==> src/rtl/ubit_acc_bi_pkg.sv <==
// Shared FSM state encodings for the unary accumulator and the multiplier controllers.
// The multiplier controllers import the same encodings so both sides agree on them.
package ubit_acc_bi_pkg;

    typedef enum logic [1:0] {
        ST_IDLE = 2'd0,
        ST_LOAD = 2'd1,
        ST_RUN  = 2'd2,
        ST_DONE = 2'd3
    } state_e;

endpackage

==> src/rtl/ubit_acc_bi_frame_cnt.sv <==
// BITWIDTH-bit frame counter with synchronous clear, count enable and a terminal count at N-1.
// Other unary stages reuse it for frame timing.
module frame_cnt #(
    parameter int BITWIDTH = 8
) (
    input  logic                clk_i,
    input  logic                rst_ni,
    input  logic                clr_i,
    input  logic                en_i,
    output logic [BITWIDTH-1:0] cnt_o,
    output logic                tc_o
);

    logic [BITWIDTH-1:0] cntQ;
    logic [BITWIDTH-1:0] cntD;

    // Clear has priority over enable; the count wraps to 0 naturally after N-1.
    always_comb begin
        cntD = cntQ;
        if (clr_i) begin
            cntD = '0;
        end else if (en_i) begin
            cntD = cntQ + 1'b1;
        end
    end

    always_ff @(posedge clk_i or negedge rst_ni) begin
        if (!rst_ni) begin
            cntQ <= '0;
        end else begin
            cntQ <= cntD;
        end
    end

    assign cnt_o = cntQ;
    assign tc_o  = (cntQ == {BITWIDTH{1'b1}});

endmodule

==> src/rtl/ubit_acc_bi.sv <==
// Bipolar unary-to-binary accumulator: sequences one 2^BITWIDTH-cycle multiplier frame,
// counts the ones in the product stream and returns C - 2^(BITWIDTH-1) on a valid/ready handshake.
module ubit_acc_bi
    import ubit_acc_bi_pkg::*;
#(
    parameter int BITWIDTH = 8
) (
    input  logic                iClk,
    input  logic                iRstN,
    input  logic                iStart,
    input  logic                iBit,
    input  logic                iReady,
    output logic                oLoadB,
    output logic                oClr,
    output logic                oBusy,
    output logic                oValid,
    output logic [BITWIDTH:0]   oCount,
    output logic [BITWIDTH:0]   oData
);

    localparam logic [BITWIDTH:0] HALF = (BITWIDTH + 1)'(1) << (BITWIDTH - 1);

    state_e              stateQ;
    state_e              stateD;
    logic [BITWIDTH:0]   onesQ;
    logic [BITWIDTH:0]   onesD;
    logic [BITWIDTH:0]   countQ;
    logic [BITWIDTH:0]   countD;
    logic [BITWIDTH:0]   dataQ;
    logic [BITWIDTH:0]   dataD;
    logic [BITWIDTH:0]   onesSum;
    logic [BITWIDTH-1:0] frameCnt;
    logic                frameClr;
    logic                frameEn;
    logic                frameTc;

    frame_cnt #(
        .BITWIDTH (BITWIDTH)
    ) uFrameCnt (
        .clk_i  (iClk),
        .rst_ni (iRstN),
        .clr_i  (frameClr),
        .en_i   (frameEn),
        .cnt_o  (frameCnt),
        .tc_o   (frameTc)
    );

    // The last sample is folded in combinationally so the result captures all N bits.
    assign onesSum = onesQ + {{BITWIDTH{1'b0}}, iBit};

    always_comb begin
        stateD   = stateQ;
        onesD    = onesQ;
        countD   = countQ;
        dataD    = dataQ;
        frameClr = 1'b0;
        frameEn  = 1'b0;
        case (stateQ)
            ST_IDLE: begin
                if (iStart) begin
                    stateD = ST_LOAD;
                end
            end
            ST_LOAD: begin
                frameClr = 1'b1;
                onesD    = '0;
                stateD   = ST_RUN;
            end
            ST_RUN: begin
                frameEn = 1'b1;
                onesD   = onesSum;
                if (frameTc) begin
                    countD = onesSum;
                    dataD  = onesSum - HALF;
                    stateD = ST_DONE;
                end
            end
            ST_DONE: begin
                if (iReady) begin
                    stateD = ST_IDLE;
                end
            end
            default: begin
                stateD = ST_IDLE;
            end
        endcase
    end

    // oData has its own register so its reset value is 0 rather than -2^(BITWIDTH-1).
    always_ff @(posedge iClk or negedge iRstN) begin
        if (!iRstN) begin
            stateQ <= ST_IDLE;
            onesQ  <= '0;
            countQ <= '0;
            dataQ  <= '0;
        end else begin
            stateQ <= stateD;
            onesQ  <= onesD;
            countQ <= countD;
            dataQ  <= dataD;
        end
    end

    assign oLoadB = (stateQ == ST_LOAD);
    assign oClr   = (stateQ == ST_LOAD);
    assign oBusy  = (stateQ == ST_LOAD) || (stateQ == ST_RUN);
    assign oValid = (stateQ == ST_DONE);
    assign oCount = countQ;
    assign oData  = dataQ;

    logic unusedFrameCnt;
    assign unusedFrameCnt = ^frameCnt;

endmodule

==> config.mk <==
export PLATFORM = ihp-sg13g2
export DESIGN_NAME = ubit_acc_bi
export DESIGN_NICKNAME = d
export VERILOG_FILES = /design/src/rtl/ubit_acc_bi_pkg.sv /design/src/rtl/ubit_acc_bi_frame_cnt.sv /design/src/rtl/ubit_acc_bi.sv
export SDC_FILE = /design/constraint.sdc
export NUM_CORES = 1
export LEC_CHECK = 0
export BUFFER_PORTS_ARGS = -buffer_cell sg13g2_buf_2
export CAP_MARGIN = 15
export CORE_MARGIN = 25
export CORE_UTILIZATION = 61
export CTS_CLUSTER_SIZE = 8
export DETAILED_ROUTE_END_ITERATION = 7
export HOLD_SLACK_MARGIN = 0.02
export PLACE_DENSITY = 0.95
export SYNTH_ARGS = -nofsm -noshare
export SYNTH_HDL_FRONTEND = slang
export SYNTH_SLANG_ARGS = --single-unit
==> constraint.sdc <==
create_clock -name iClk -period 3.1 [get_ports iClk]
set_input_delay 0.31 -clock iClk [delete_from_list [all_inputs] [get_ports iClk]]
set_output_delay 0.31 -clock iClk [all_outputs]
set_load 0.02 [all_outputs]
# Yosys cells after proc, flatten, opt, wreduce, memory -nomap -nowiden
# Index checks and enable logic that the tools add are counted.
[totals]
ff_bits = 37
out_inout_bits = 22
wordCells = 30
[classes]
n_addsub = 3
n_eq_ne = 7
n_mux = 9
n_reduce_logical = 6
[op_table]
columns = ["op", "n"]
rows = [
  ["$pmux W9 S2", 1],
  ["$mux W8", 2],
  ["$add A9 B1 Y9", 1],
  ["$sub A9 B8 Y9 const B", 1],
  ["$add A8 B1 Y8 const B", 1],
  ["$eq A8 B8 Y1 const B", 1],
  ["$pmux W2 S4", 1],
  ["$mux W2", 3],
  ["$ne A2 B2 Y1 const B", 3],
  ["$eq A2 B2 Y1 const B", 2],
  ["$reduce_bool A2 Y1", 2],
  ["$reduce_and A3 Y1", 1],
  ["$eq A2 B1 Y1 const B", 1],
  ["$logic_not A2 Y1", 1],
  ["$mux W1", 2],
  ["$reduce_and A2 Y1", 1],
  ["$logic_or A1 B1 Y1", 1],
]

# Logic depth before layout (Yosys ltp)
# Gate-level depths: netlist of run 1.
[depth]
depth_word = 4
ltp_mapped = 7
mapped_depth_nobuf = 4

# By module
# From an unflattened synthesis of run 1, not the netlist that was laid out.
[unflattened]
hier_cells = 180
hier_area_um2 = 2899.4
[by_module_without_submodules]
columns = ["module", "instances", "cells_per_inst", "area_per_inst_um2"]
rows = [
  ["ubit_acc_bi", 1, 142, 2206.3],
  ["frame_cnt", 1, 38, 693.1],
]

# Least setup slack after synthesis of run 1
# Ideal clock, no wire load.
[synth_timing]
path_type = "reg-to-output"
from = "register stateQ[0]"
to = "output oBusy"
t_arrival_ns = 0.791
required_ns = 2.790
path_slack_ns = 1.999
path_stages_with_launch = 6
path_buffers = 2
path_cell_list = "dfrbpq_1 -> buf_2 -> inv_1 -> buf_1 -> nor2_1 -> nand2b_1"
[synth_between]
elab_chain_len = 2
word_cells_on_any_way = 3
[synth_lines]
columns = ["element", "line_no", "source"]
rows = [
  ["from (decl)", "ubit_acc_bi.sv:23", "state_e stateQ;"],
  ["from (signal assigned)", "ubit_acc_bi.sv:97", "stateQ <= stateD;"],
  ["$eq A2 B1 Y1", "-", ""],
  ["named net oClr", "ubit_acc_bi.sv:14", "output logic oClr,"],
  ["$logic_or A1 B1 Y1", "ubit_acc_bi.sv:106", "assign oBusy = (stateQ == ST_LOAD) || (stateQ == ST_RUN);"],
  ["to (decl)", "ubit_acc_bi.sv:15", "output logic oBusy,"],
]
# The timed path passes the listed nets, and every way through them passes these cells.

# Worst setup path after layout of run 1
[layout_timing]
from = "register uFrameCnt.cntQ[1] (netlist: uFrameCnt.cnt_o[1])"
to = "register countQ[7] (netlist: oCount[7])"
[layout_between]
elab_chain_len = 2
[layout_lines]
columns = ["element", "line_no", "source"]
rows = [
  ["from (decl)", "ubit_acc_bi_frame_cnt.sv:14", "logic [BITWIDTH-1:0] cntQ;"],
  ["from (signal assigned)", "ubit_acc_bi_frame_cnt.sv:31", "cntQ <= cntD;"],
  ["$eq A8 B8 Y1", "ubit_acc_bi_frame_cnt.sv:36", "assign tc_o = (cntQ == {BITWIDTH{1'b1}});"],
  ["$reduce_and A2 Y1 (no line)", "-", ""],
  ["to (signal assigned)", "ubit_acc_bi.sv:99", "countQ <= countD;"],
  ["to (decl)", "ubit_acc_bi.sv:27", "logic [BITWIDTH:0] countQ;"],
]
# No other way between the ends.
# A chain may end at the register's enable or synchronous reset.

==> results of run 1 <==
## sequential cells by signal, indices dropped and copies added (netlist names)
name             count
oCount               9
oData                2
onesQ                9
stateQ               2
uFrameCnt.cnt_o      8
## worst register-to-register path: cells and delay by family (launching register included)
kind                   cells  stage delay, ps
and+or+nand+nor            2             530
buffers and inverters      2             310
DFF                        1             250
muxes                      1             160
## area by class of cell
cell class,instances,area [um2],area share
Sequential cell,30,1470,0.429
Multi-Input combinational cell,140,1400,0.410
Timing Repair Buffer,44,367,0.107
Clock buffer,9,131,0.0381
Inverter,8,43.5,0.0127
Clock inverter,2,10.9,0.00318
## metrics by stage
stage                     utilization  setup slack, ps
after global placement          0.679             1810
after floorplan                     -             2000
after CTS                       0.709             1750
final                           0.709             1740
after detailed placement        0.679             1760
after global routing            0.709             1630
## metal layers
metal / vias to the layer above / track usage / wire length (um)
Metal1: 775 / - / -
Metal2: 674 / 0.148 / 2870
Metal3: 53 / 0.0838 / 2490
Metal4: 0 / 0 / 209
Metal5: - / 0 / 0
## Yosys cell counts
| cell type | number |
|---|---|
| dfrbpq_1 | 30 |
| o21ai_1 | 25 |
| nand2_1 | 23 |
| buf_1 | 16 |
| a21oi_1 | 15 |
| nand3_1 | 13 |
| inv_1 | 8 |
| nor2_1 | 8 |
| mux2_1 | 7 |
| nor3_1 | 6 |
| and2_1 | 5 |
| and4_1 | 5 |
| nand4_1 | 5 |
| xnor2_1 | 5 |
| a21o_1 | 4 |
| nand2b_1 | 4 |
| xor2_1 | 4 |
| a22oi_1 | 2 |
| buf_2 | 2 |
| buf_4 | 2 |
| buf_8 | 2 |
| nor2b_1 | 2 |
| nor4_1 | 2 |
| and3_1 | 1 |
| and4_2 | 1 |
| nand3b_1 | 1 |
| or2_1 | 1 |
| or4_1 | 1 |
## how the worst max path moves through the flow
stage,end,cells past startpoint
6_report,oCount[7]$_DFFE_PN0P_,5
5_1_grt,oCount[7]$_DFFE_PN0P_,5
4_1_cts,oCount[7]$_DFFE_PN0P_,5
3_5_place_dp,oCount[7]$_DFFE_PN0P_,5
3_3_place_gp,onesQ[5]$_DFFE_PN0P_,6
2_1_floorplan,oBusy,5
## cell families (layout without fill, tap and decap cells)
family          Yosys count  count (layout)
xor+xnor                  9               9
compound gates           46              46
flops                    30              30
mux                       7               7
simple gates             78              78
buf+inv                  30              63
## power by group
part           switching [W]  total (W)  internal (W)
Combinational       0.000184   0.000298      0.000114
Clock              0.0000945   0.000203      0.000108
Sequential         0.0000739   0.000708      0.000634
Total               0.000353    0.00121      0.000855
==> run summary, run 1 <==
The starting density of the core is 0.647. The total global-route track usage came out at 0.0560. The wire length per cell came out at 23.9 um. Overall power consumption after layout is estimated at 0.00121 W. Dividing the final minimum period by the clock period gives 0.440. The critical path startpoint category is a flip-flop. The post-cts repair resize count is 0. The proportion of layout cells with a drive suffix above 1 came out at 0.155. Once detail routing completed, the nets flagged for antenna violations numbered 0.

TritonCTS built the clock tree. The launch instance of the worst register-to-register path is uFrameCnt.cnt_o[1]$_DFFE_PN0P_. The overall via count from detail_route is 1502. The buffering stage count on the worst path with inverters included is 2. The worst clock skew is 5.42 ps. The post-placement cell area is 0.00328 mm2. The setup TNS is 0 ps. Synthesis inferred 30 register bits.

The classification of the worst setup path is flip-flop to flip-flop. The number of distinct library cell variants in the gate-level netlist after synthesis is 28. Setup repair after global routing left no endpoint under its margin.

The via density per instance came out at 6.45. CTS placed an instance of buf_4 at the clock tree root. The count of pins over their slew limit is 0. In this run the most critical hold path is launched from iReady. The longest clock path from root to sink contains 2 buffers. After clock tree synthesis, the flow added hold-fix buffers numbering 0. The via count of the first global-routing pass is 1436. By instance count, the cell type seen most on the critical path is buf_1. The slew at the pin closest to its max-slew limit came out at 231 ps. The mean instance size in the synthesized netlist came out at 15.6 um2. The post-route non-filler standard cell count came out at 233.

The number of failing setup endpoints in the final timing report is 0. The HPWL after detailed placement came out at 4390 um. Counting every sink on the clock net gives 30. Along the worst hold path, the cell count comes to 2. The flow ran to the end, and the final reports show no timing, DRC or antenna violations. The slowest stage cell on the critical path is or4_1.

Of all cell types, the one taking the most synthesized area is dfrbpq_1. Summed over all cells, the static leakage comes to 107 nW. The worst setup path is captured at a flip-flop. By area the synthesized netlist is led by dfrbpq_1 47%, o21ai_1 7.3%, nand2_1 5.3%. For this block, the initial DRC count from the detailed router was 130.

The total congestion overflow after global routing came out at 0. For hold timing, the worst endpoint is stateQ[1]$_DFFE_PN0P_. Among cell families on the critical path, the largest total delay comes from simple AND/OR/NAND/NOR gates.

The share of cell area taken by muxes after synthesis is 0.0406. The endpoint identified for the worst register-to-register timing path is oCount[7]$_DFFE_PN0P_. The wire length of the first global-routing pass came out at 9000 um.

The I/O pin count came out at 27. The number of antenna violations at the first check in global routing is 0. The path type of the worst min-delay path is primary input to flip-flop. Hold timing on the final database bottoms out at a slack of 236 ps. The gate count after technology mapping is 200. The peak supply drop came out at 2.94 mV.

The detailed-route wire length is 5570 um. The number of iterations in the first detailed-routing pass is 4. The routed design could run at a clock period as short as 1360 ps. At the end of the flow, the number of nets in the layout was 238. The logic depth of the worst register-to-register path is 5. The clock latency at the later pin of the worst-skew pair is 220 ps. The register area share after synthesis came out at 0.470. The die width came out at 122 um. The pin count of the biggest net entering global routing is 9.

The power per unit of standard cell area is 353 mW/mm2. The floorplan die height is 122 um. The reported max-cap violation count came out at 0. For the worst setup path, the data required time is 3190 ps. The placeable core area came out at 0.00483 mm2. The max-fanout violation count is 0. The signal on the critical path passes through nand3_1 > or4_1 > buf_1 > buf_1 > mux2_1. The largest fanout on the critical path came out at 7. The tap cell count is 0. The number of antenna diodes in the final layout is 0.

The number of setup buffers added after CTS is 0. The total DRC errors in the routed layout is 0. The synthesized-area fraction occupied by and/or/nand/nor cells came out at 0.227. For this run, the number of Yosys warnings is 1. The reg2reg setup slack came out at 1740 ps. The filler cell count came out at 226.

The die covers 0.0148 mm2. The H-tree depth came out at 3. The proportion of netlist area held by the largest area contributor came out at 0.470. The count of endpoints failing hold in the final timing report is 0.

The count of standard-cell rows came out at 18. The number of clock buffers added by TritonCTS is 9. The relative area change from synthesis to final layout came out at 9.51%. The critical path launch point is uFrameCnt.cnt_o[1]$_DFFE_PN0P_. The library cells used most frequently in the layout, excluding fill and tap cells, are 30 x dfrbpq_1, 26 x buf_2, 25 x o21ai_1. The xor and xnor fraction of the mapped netlist area is 0.0418. At the worst endpoint, the arrival time is 1460 ps. By area, the combinational part of the netlist is dominated by simple AND/OR/NAND/NOR gates.

The routability-driven placement congestion ratio is 0.475. Clock-pin slew was measured on the worst setup and hold paths at 40 ps. The final instance area is 0.00343 mm2.

The synthesized-area fraction occupied by ao, oa, aoi and oai cells is 0.139. The critical path's largest stage delay is 320 ps. The worst max-slew margin expressed relative to the limit came out at 0.908. Leaving out fill and tap cells, the most frequent cell in the layout is dfrbpq_1. The timing-limited maximum frequency came out at 0.733 GHz. The placed instance count is 222.

The net count after synthesis is 205. The mapped cell area came out at 0.00313 mm2. The count of port buffers added during placement came out at 26.
No activity file was read; power rests on OpenSTA's default activity.
==> inputs of run 2 (changes only) <==
CORE_UTILIZATION = 51   (was 61)
PLACE_DENSITY = 0.88   (was 0.95)
clock period = 1.2 ns   (was 3.1 ns; I/O delays follow)
==> run summary, run 2 (synthesis gave the netlist of run 1 again) <==
The run finished with clean final reports. The data required time of the worst path came out at 1300 ps. The total global-route track usage came out at 0.0525. The final critical path time including I/O delays and setup came out at 1130 ps.

The buffer depth of the longest clock path came out at 2. The CTS tree is built. The number of failing setup endpoints in the final timing report is 0.

The clock transition at the registers of the reported paths is 40 ps. The peak supply drop came out at 9.65 mV. The total clock buffers created by CTS is 9.

The via count of the first global-routing pass is 1534. The filler cell count is 334. The internal cell power came out at 0.00226 W. The wire length per cell is 22.9 um. The tap cell count is 0. The I/O pin count is 27.

The max-fanout violation count is 0. The count of endpoints failing hold in the final timing report came out at 0. Of the total power, the share spent switching nets is 0.290. The routed length on Metal3 came out at 2670 um. The reported max-cap violation count is 0. Timing analysis after detailed placement gives a worst setup slack of 29.7 ps. At the end of routability-driven placement, the weighted congestion stood at 0.515. In the detailed route, the total length drawn on Metal4 is 251 um. The sequential fraction of design power is 0.560.

The post-detailed-route count of antenna-violating nets is 0. The most common cell after layout, fill and taps aside is buf_2. The wire length of the first global-routing pass came out at 9450 um. The setup slack of the critical path after layout is 71.7 ps. The HPWL after detailed placement is 4260 um. The pin count of the biggest net entering global routing came out at 9. The clock latency at the later pin of the worst-skew pair is 220 ps.

The overall via count from detail_route is 1519. The placed instance count came out at 235. The number of iterations in the first detailed-routing pass came out at 4.

The worst setup path is of the flip-flop to flip-flop kind. The total DRC errors in the routed layout came out at 0. The first routing iteration left 141 violations. Wires add up to 5720 um.

The die covers 0.0165 mm2. The combinational share of power came out at 0.278. The share of total power dissipated in the clock network is 0.161.

In this run the static leakage power is 159 nW. After detailed routing, the number of vias per cell comes to 6.08. In this run the worst path has a maximum fanout of 6. For this design the total switching power over the nets is 0.000923 W.

The path type of the worst min-delay path is primary input to flip-flop. The starting density of the core is 0.532. Setup repair after global routing could not meet its margin everywhere. The H-tree depth is 3. The timing-limited maximum frequency came out at 0.886 GHz.

The post-route non-filler standard cell count came out at 250. The slew at the pin closest to its max-slew limit came out at 209 ps. The detailed-routing wirelength on Metal2 is 2790 um. The total congestion overflow after global routing came out at 0. The fraction of the cycle the final worst path needs came out at 0.940. In this run the tool buffered the top-level ports with 26 buffer cells. The worst setup path is launched from a flip-flop.

The repair_antennas step left the layout with diodes totalling 0. Signal routing reaches up to Metal4. The relative area change from synthesis to final layout is 13.9%. After floorplanning, the core was divided into 20 placement rows. In this run the clock root is driven by a buf_4. The worst clock skew came out at 4.91 ps. Of the cells placed in the final design, the portion with a size suffix greater than 1 is 0.172. The data arrival time at the worst-slack endpoint is 1230 ps. The overall power consumption is 0.00318 W. The count of nets after finishing came out at 255. The worst max-slew margin expressed relative to the limit is 0.916.

The count of pins over their slew limit came out at 0. The TritonCTS sink count came out at 30. The library cells used most frequently in the layout, excluding fill and tap cells, are 31 x buf_2, 30 x dfrbpq_1, 30 x buf_1.

The die width came out at 128 um. The number of antenna violations at the first check in global routing came out at 0. The placeable core area is 0.00588 mm2. Dividing total power by cell area gives a power density of 893 mW/mm2. For this design, the CTS-stage hold fixing added 0 buffers.

The floorplan die height is 128 um. STA classifies the critical path endpoint as a flip-flop.
[run 2: cell types whose count changed in the layout (fill, tap and decap cells not counted)]
cell / previous run / this run
inv_1: 10 / 9
inv_2: 0 / 1
buf_2: 26 / 31
buf_1: 18 / 30
and4_2: 1 / 2
and4_1: 5 / 4
[run 2: layout make-up]
cell class                      count  area [um2]  share of cell area
Clock buffer                        9         131              0.0367
Clock inverter                      2        10.9             0.00306
Inverter                            8        45.4              0.0127
Multi-Input combinational cell    140        1410               0.395
Sequential cell                    30        1470               0.413
Timing Repair Buffer               61         499               0.140
[run 2: path summary, 6_finish.rpt]
| check | from | endpoint | slack, ps | depth (start not counted) |
|---|---|---|---|---|
| setup / recovery | uFrameCnt.cnt_o[3]$_DFFE_PN0P_ | oData[8]$_DFFE_PN0P_ | 70 | 4 |
| hold / removal | iReady | stateQ[1]$_DFFE_PN0P_ | 40 | 2 |
| setup reg to reg | uFrameCnt.cnt_o[3]$_DFFE_PN0P_ | oData[8]$_DFFE_PN0P_ | 70 | 4 |
| hold reg to reg | oData[7]$_DFFE_PN0P_ | oData[7]$_DFFE_PN0P_ | 280 | 2 |
| max in group asynchronous | iRstN | oCount[2]$_DFFE_PN0P_ | 790 | 2 |
| min in group asynchronous | iRstN | oCount[1]$_DFFE_PN0P_ | 130 | 1 |
[run 2: metal layers]
metal,up-vias,track usage
Metal1,811,-
Metal5,-,0
Metal4,0,0.00432
Metal3,40,0.0859
Metal2,668,0.125
[run 2: critical path, stage by stage, from the launching register on]
cell and delay [ps]:
dfrbpq_1 230, and4_2 210, and4_1 200, and4_1 210, mux2_1 170
[run 2: metrics by stage]
| step | hold WS, ps | utilization | setup TNS (ps) | cell area [um2] |
|---|---|---|---|---|
| after floorplan | 195 | - | 0 | 3130 |
| after global placement | 263 | 0.576 | 0 | 3380 |
| after detailed placement | 270 | 0.576 | 0 | 3380 |
| after CTS | 29.9 | 0.601 | 0 | 3530 |
| after global routing | 24.8 | 0.606 | -39.8 | 3560 |
| final | 41.5 | 0.606 | 0 | 3560 |
[run 2: power groups by stage]
stage                     clock [W]  sequential, W  combinational, W
final                      0.000513        0.00178          0.000885
after floorplan                   0        0.00178          0.000617
after CTS                  0.000539        0.00178          0.000879
after global routing       0.000583        0.00181          0.000996
after global placement            0        0.00178          0.000841
after detailed placement          0        0.00179          0.000868
[run 2: what timing repair did]
action,in CTS,in global routing
pin swaps,0,1
setup endpoints to repair,2,4
gates resized for setup,3,1
setup buffers,0,4
endpoints found under the hold margin,0,0
==> inputs of run 3 (changes only) <==
--- a/config.mk
+++ b/config.mk
@@ -10,3 +10,3 @@
 export CORE_MARGIN = 25
-export CORE_UTILIZATION = 51
+export CORE_UTILIZATION = 44
 export CTS_CLUSTER_SIZE = 8
@@ -14,3 +14,3 @@
 export HOLD_SLACK_MARGIN = 0.02
-export PLACE_DENSITY = 0.88
+export PLACE_DENSITY = 0.78
 export SYNTH_ARGS = -nofsm -noshare
==> constraint.sdc (replaced) <==
create_clock -name iClk -period 1.2 [get_ports iClk]
set_input_delay 0.24 -clock iClk [delete_from_list [all_inputs] [get_ports iClk]]
set_output_delay 0.24 -clock iClk [all_outputs]
set_load 0.02 [all_outputs]
==> run summary, run 3 (synthesis gave the netlist of run 1 again) <==
The run finished with clean final reports. The via count of the first global-routing pass is 1430. The worst max-slew margin expressed relative to the limit is 0.904. For this run, global-route usage on Metal3 was measured as 0.0703. The number of antenna violations at the first check in global routing is 0. The total congestion overflow after global routing is 0. The slowest stage of the critical path belongs to the cell dfrbpq_1. The number of setup buffers added after CTS is 0. Setup repair after global routing left no endpoint under its margin.

The timing-limited maximum frequency is 0.877 GHz. The reported max-cap violation count is 0. The die width is 134 um.

The proportion of layout cells with a drive suffix above 1 came out at 0.180. The worst setup slack before clock tree synthesis came out at 42.8 ps. The wire length per cell came out at 22.3 um. The repair_antennas step left the layout with diodes totalling 0. In the routed layout, each cell is associated on average with a via count of 5.85. For the pin with the worst max-slew slack, the measured transition is 242 ps. The final critical path time including I/O delays and setup is 1140 ps.

The total clock buffers created by CTS came out at 9. The max-fanout violation count came out at 0. The count of standard-cell rows is 21.

The total global-route track usage came out at 0.0439. Data on the critical path is required at its endpoint by 1310 ps. The count of pins over their slew limit was 0. The starting density of the core came out at 0.472.

The longest clock path from root to sink contains 2 buffers. The placed instance count came out at 234. The critical path contains buffers and inverters numbering 0 combined. Broken down by cell family, the worst path's largest delay share belongs to simple AND/OR/NAND/NOR gates. In the global route stage, Metal4 resource usage came out at 0. For this run, global-route usage on Metal2 was measured as 0.110. The routed layout has 1434 vias. The die covers 0.0180 mm2. The flow inserted 0 tap cells. The pin count of the biggest net entering global routing is 9.

The setup slack of the critical path after layout came out at 59.1 ps. Pin placement for this block handled 27 I/O pins. The global routing stage identified its most utilized layer as Metal2. The critical path's largest stage delay came out at 240 ps.

The count of port buffers added during placement is 26. The cell that appears most often on the critical path is and4_1. TritonCTS built the clock tree. The wire length of the first global-routing pass came out at 8710 um. The number of failing setup endpoints in the final timing report came out at 0. The first-iteration detailed-routing DRC count is 58.

From synthesis to final layout, the design area changed by 13.0%. The worst hold margin is 158 ps. The clock transition at the registers of the reported paths is 40 ps.

IR analysis of the VDD net gives a maximum drop of 8.97 mV. The clock latency at the later pin of the worst-skew pair is 220 ps. For this design the static power due to leakage is 209 nW.

The post-route non-filler standard cell count came out at 245. The post-detailed-route count of antenna-violating nets is 0. The final layout contains routed wiring with a total length of 5470 um. After detailed routing, the number of remaining DRC violations is 0. The setup TNS came out at 0 ps. The critical path startpoint category is a flip-flop. The type of destination of the critical path is a flip-flop.

Measured along the y axis, the die boundary spans 134 um. The post-cts repair resize count is 1. The H-tree depth is 3. The clock arrives with 5.73 ps of skew. The power per unit of standard cell area came out at 894 mW/mm2. The data arrival time at the worst-slack endpoint is 1250 ps.

Leaving out fill and tap cells, the most frequent cells in the layout are 28 x buf_2, 28 x dfrbpq_1, 27 x buf_1. The signal on the critical path passes through and4_2 > and4_1 > and4_1 > mux2_1. The count of endpoints failing hold in the final timing report came to 0. The HPWL after detailed placement is 4170 um.

The fraction of the cycle the final worst path needs is 0.951. Clock tree synthesis selected as its root buffer the cell buf_4. For this run, the post-layout net count is 250. The classification of the worst setup path is flip-flop to flip-flop. The number of iterations in the first detailed-routing pass came out at 4. The number of hold buffers added after CTS was 0. The largest fanout on the critical path is 7. The congestion estimate from routability-driven global placement came to 0.503. The path class of the tightest hold or removal check is primary input to flip-flop. The TritonCTS sink count came out at 30.

The core region is 0.00663 mm2.
-- run 3: through the flow --
step	area, um2	total power, W	util
after floorplan	3130	0.00239	-
after global placement	3380	0.00261	0.510
after detailed placement	3380	0.00264	0.510
after CTS	3520	0.00316	0.531
after global routing	3530	0.00336	0.533
final	3530	0.00316	0.533
-- run 3: area by class of cell --
cell class,count,area [um2]
repair buffers,56,464
fillers,388,3100
clock inverters,2,10.9
inverters,8,45.4
flip-flops and latches,30,1470
multi-input cells,140,1410
clock buffers,9,131
-- run 3: path summary, 6_finish.rpt --
kind                                               to  cells past startpoint  slack, ps                      startpoint
worst min-delay path            stateQ[1]$_DFFE_PN0P_                      2        160                          iReady
worst min register to register  oCount[2]$_DFFE_PN0P_                      2        300           oCount[2]$_DFFE_PN0P_
worst max-delay path            oCount[8]$_DFFE_PN0P_                      4         60  uFrameCnt.cnt_o[1]$_DFFE_PN0P_
worst max register to register  oCount[8]$_DFFE_PN0P_                      4         60  uFrameCnt.cnt_o[1]$_DFFE_PN0P_
max in group asynchronous       oCount[5]$_DFFE_PN0P_                      2        620                           iRstN
min in group asynchronous       stateQ[1]$_DFFE_PN0P_                      1        270                           iRstN
-- run 3: worst register-to-register path, delay by kind of cell, from the launching register on --
kind	cells	stage delay, ps
DFF	1	240
muxes	1	160
and+or+nand+nor	3	630
-- run 3: power by group --
group	switching (W)	total (W)	internal, W
Sequential	0.000155	0.00180	0.00164
Clock	0.000242	0.000520	0.000278
Combinational	0.000513	0.000844	0.000331
-- run 3: per-layer routing --
layer / routed length [um] / vias up
Metal4: 75 / 0
Metal3: 2470 / 18
Metal1: - / 800
Metal2: 2920 / 616
Metal5: 0 / -
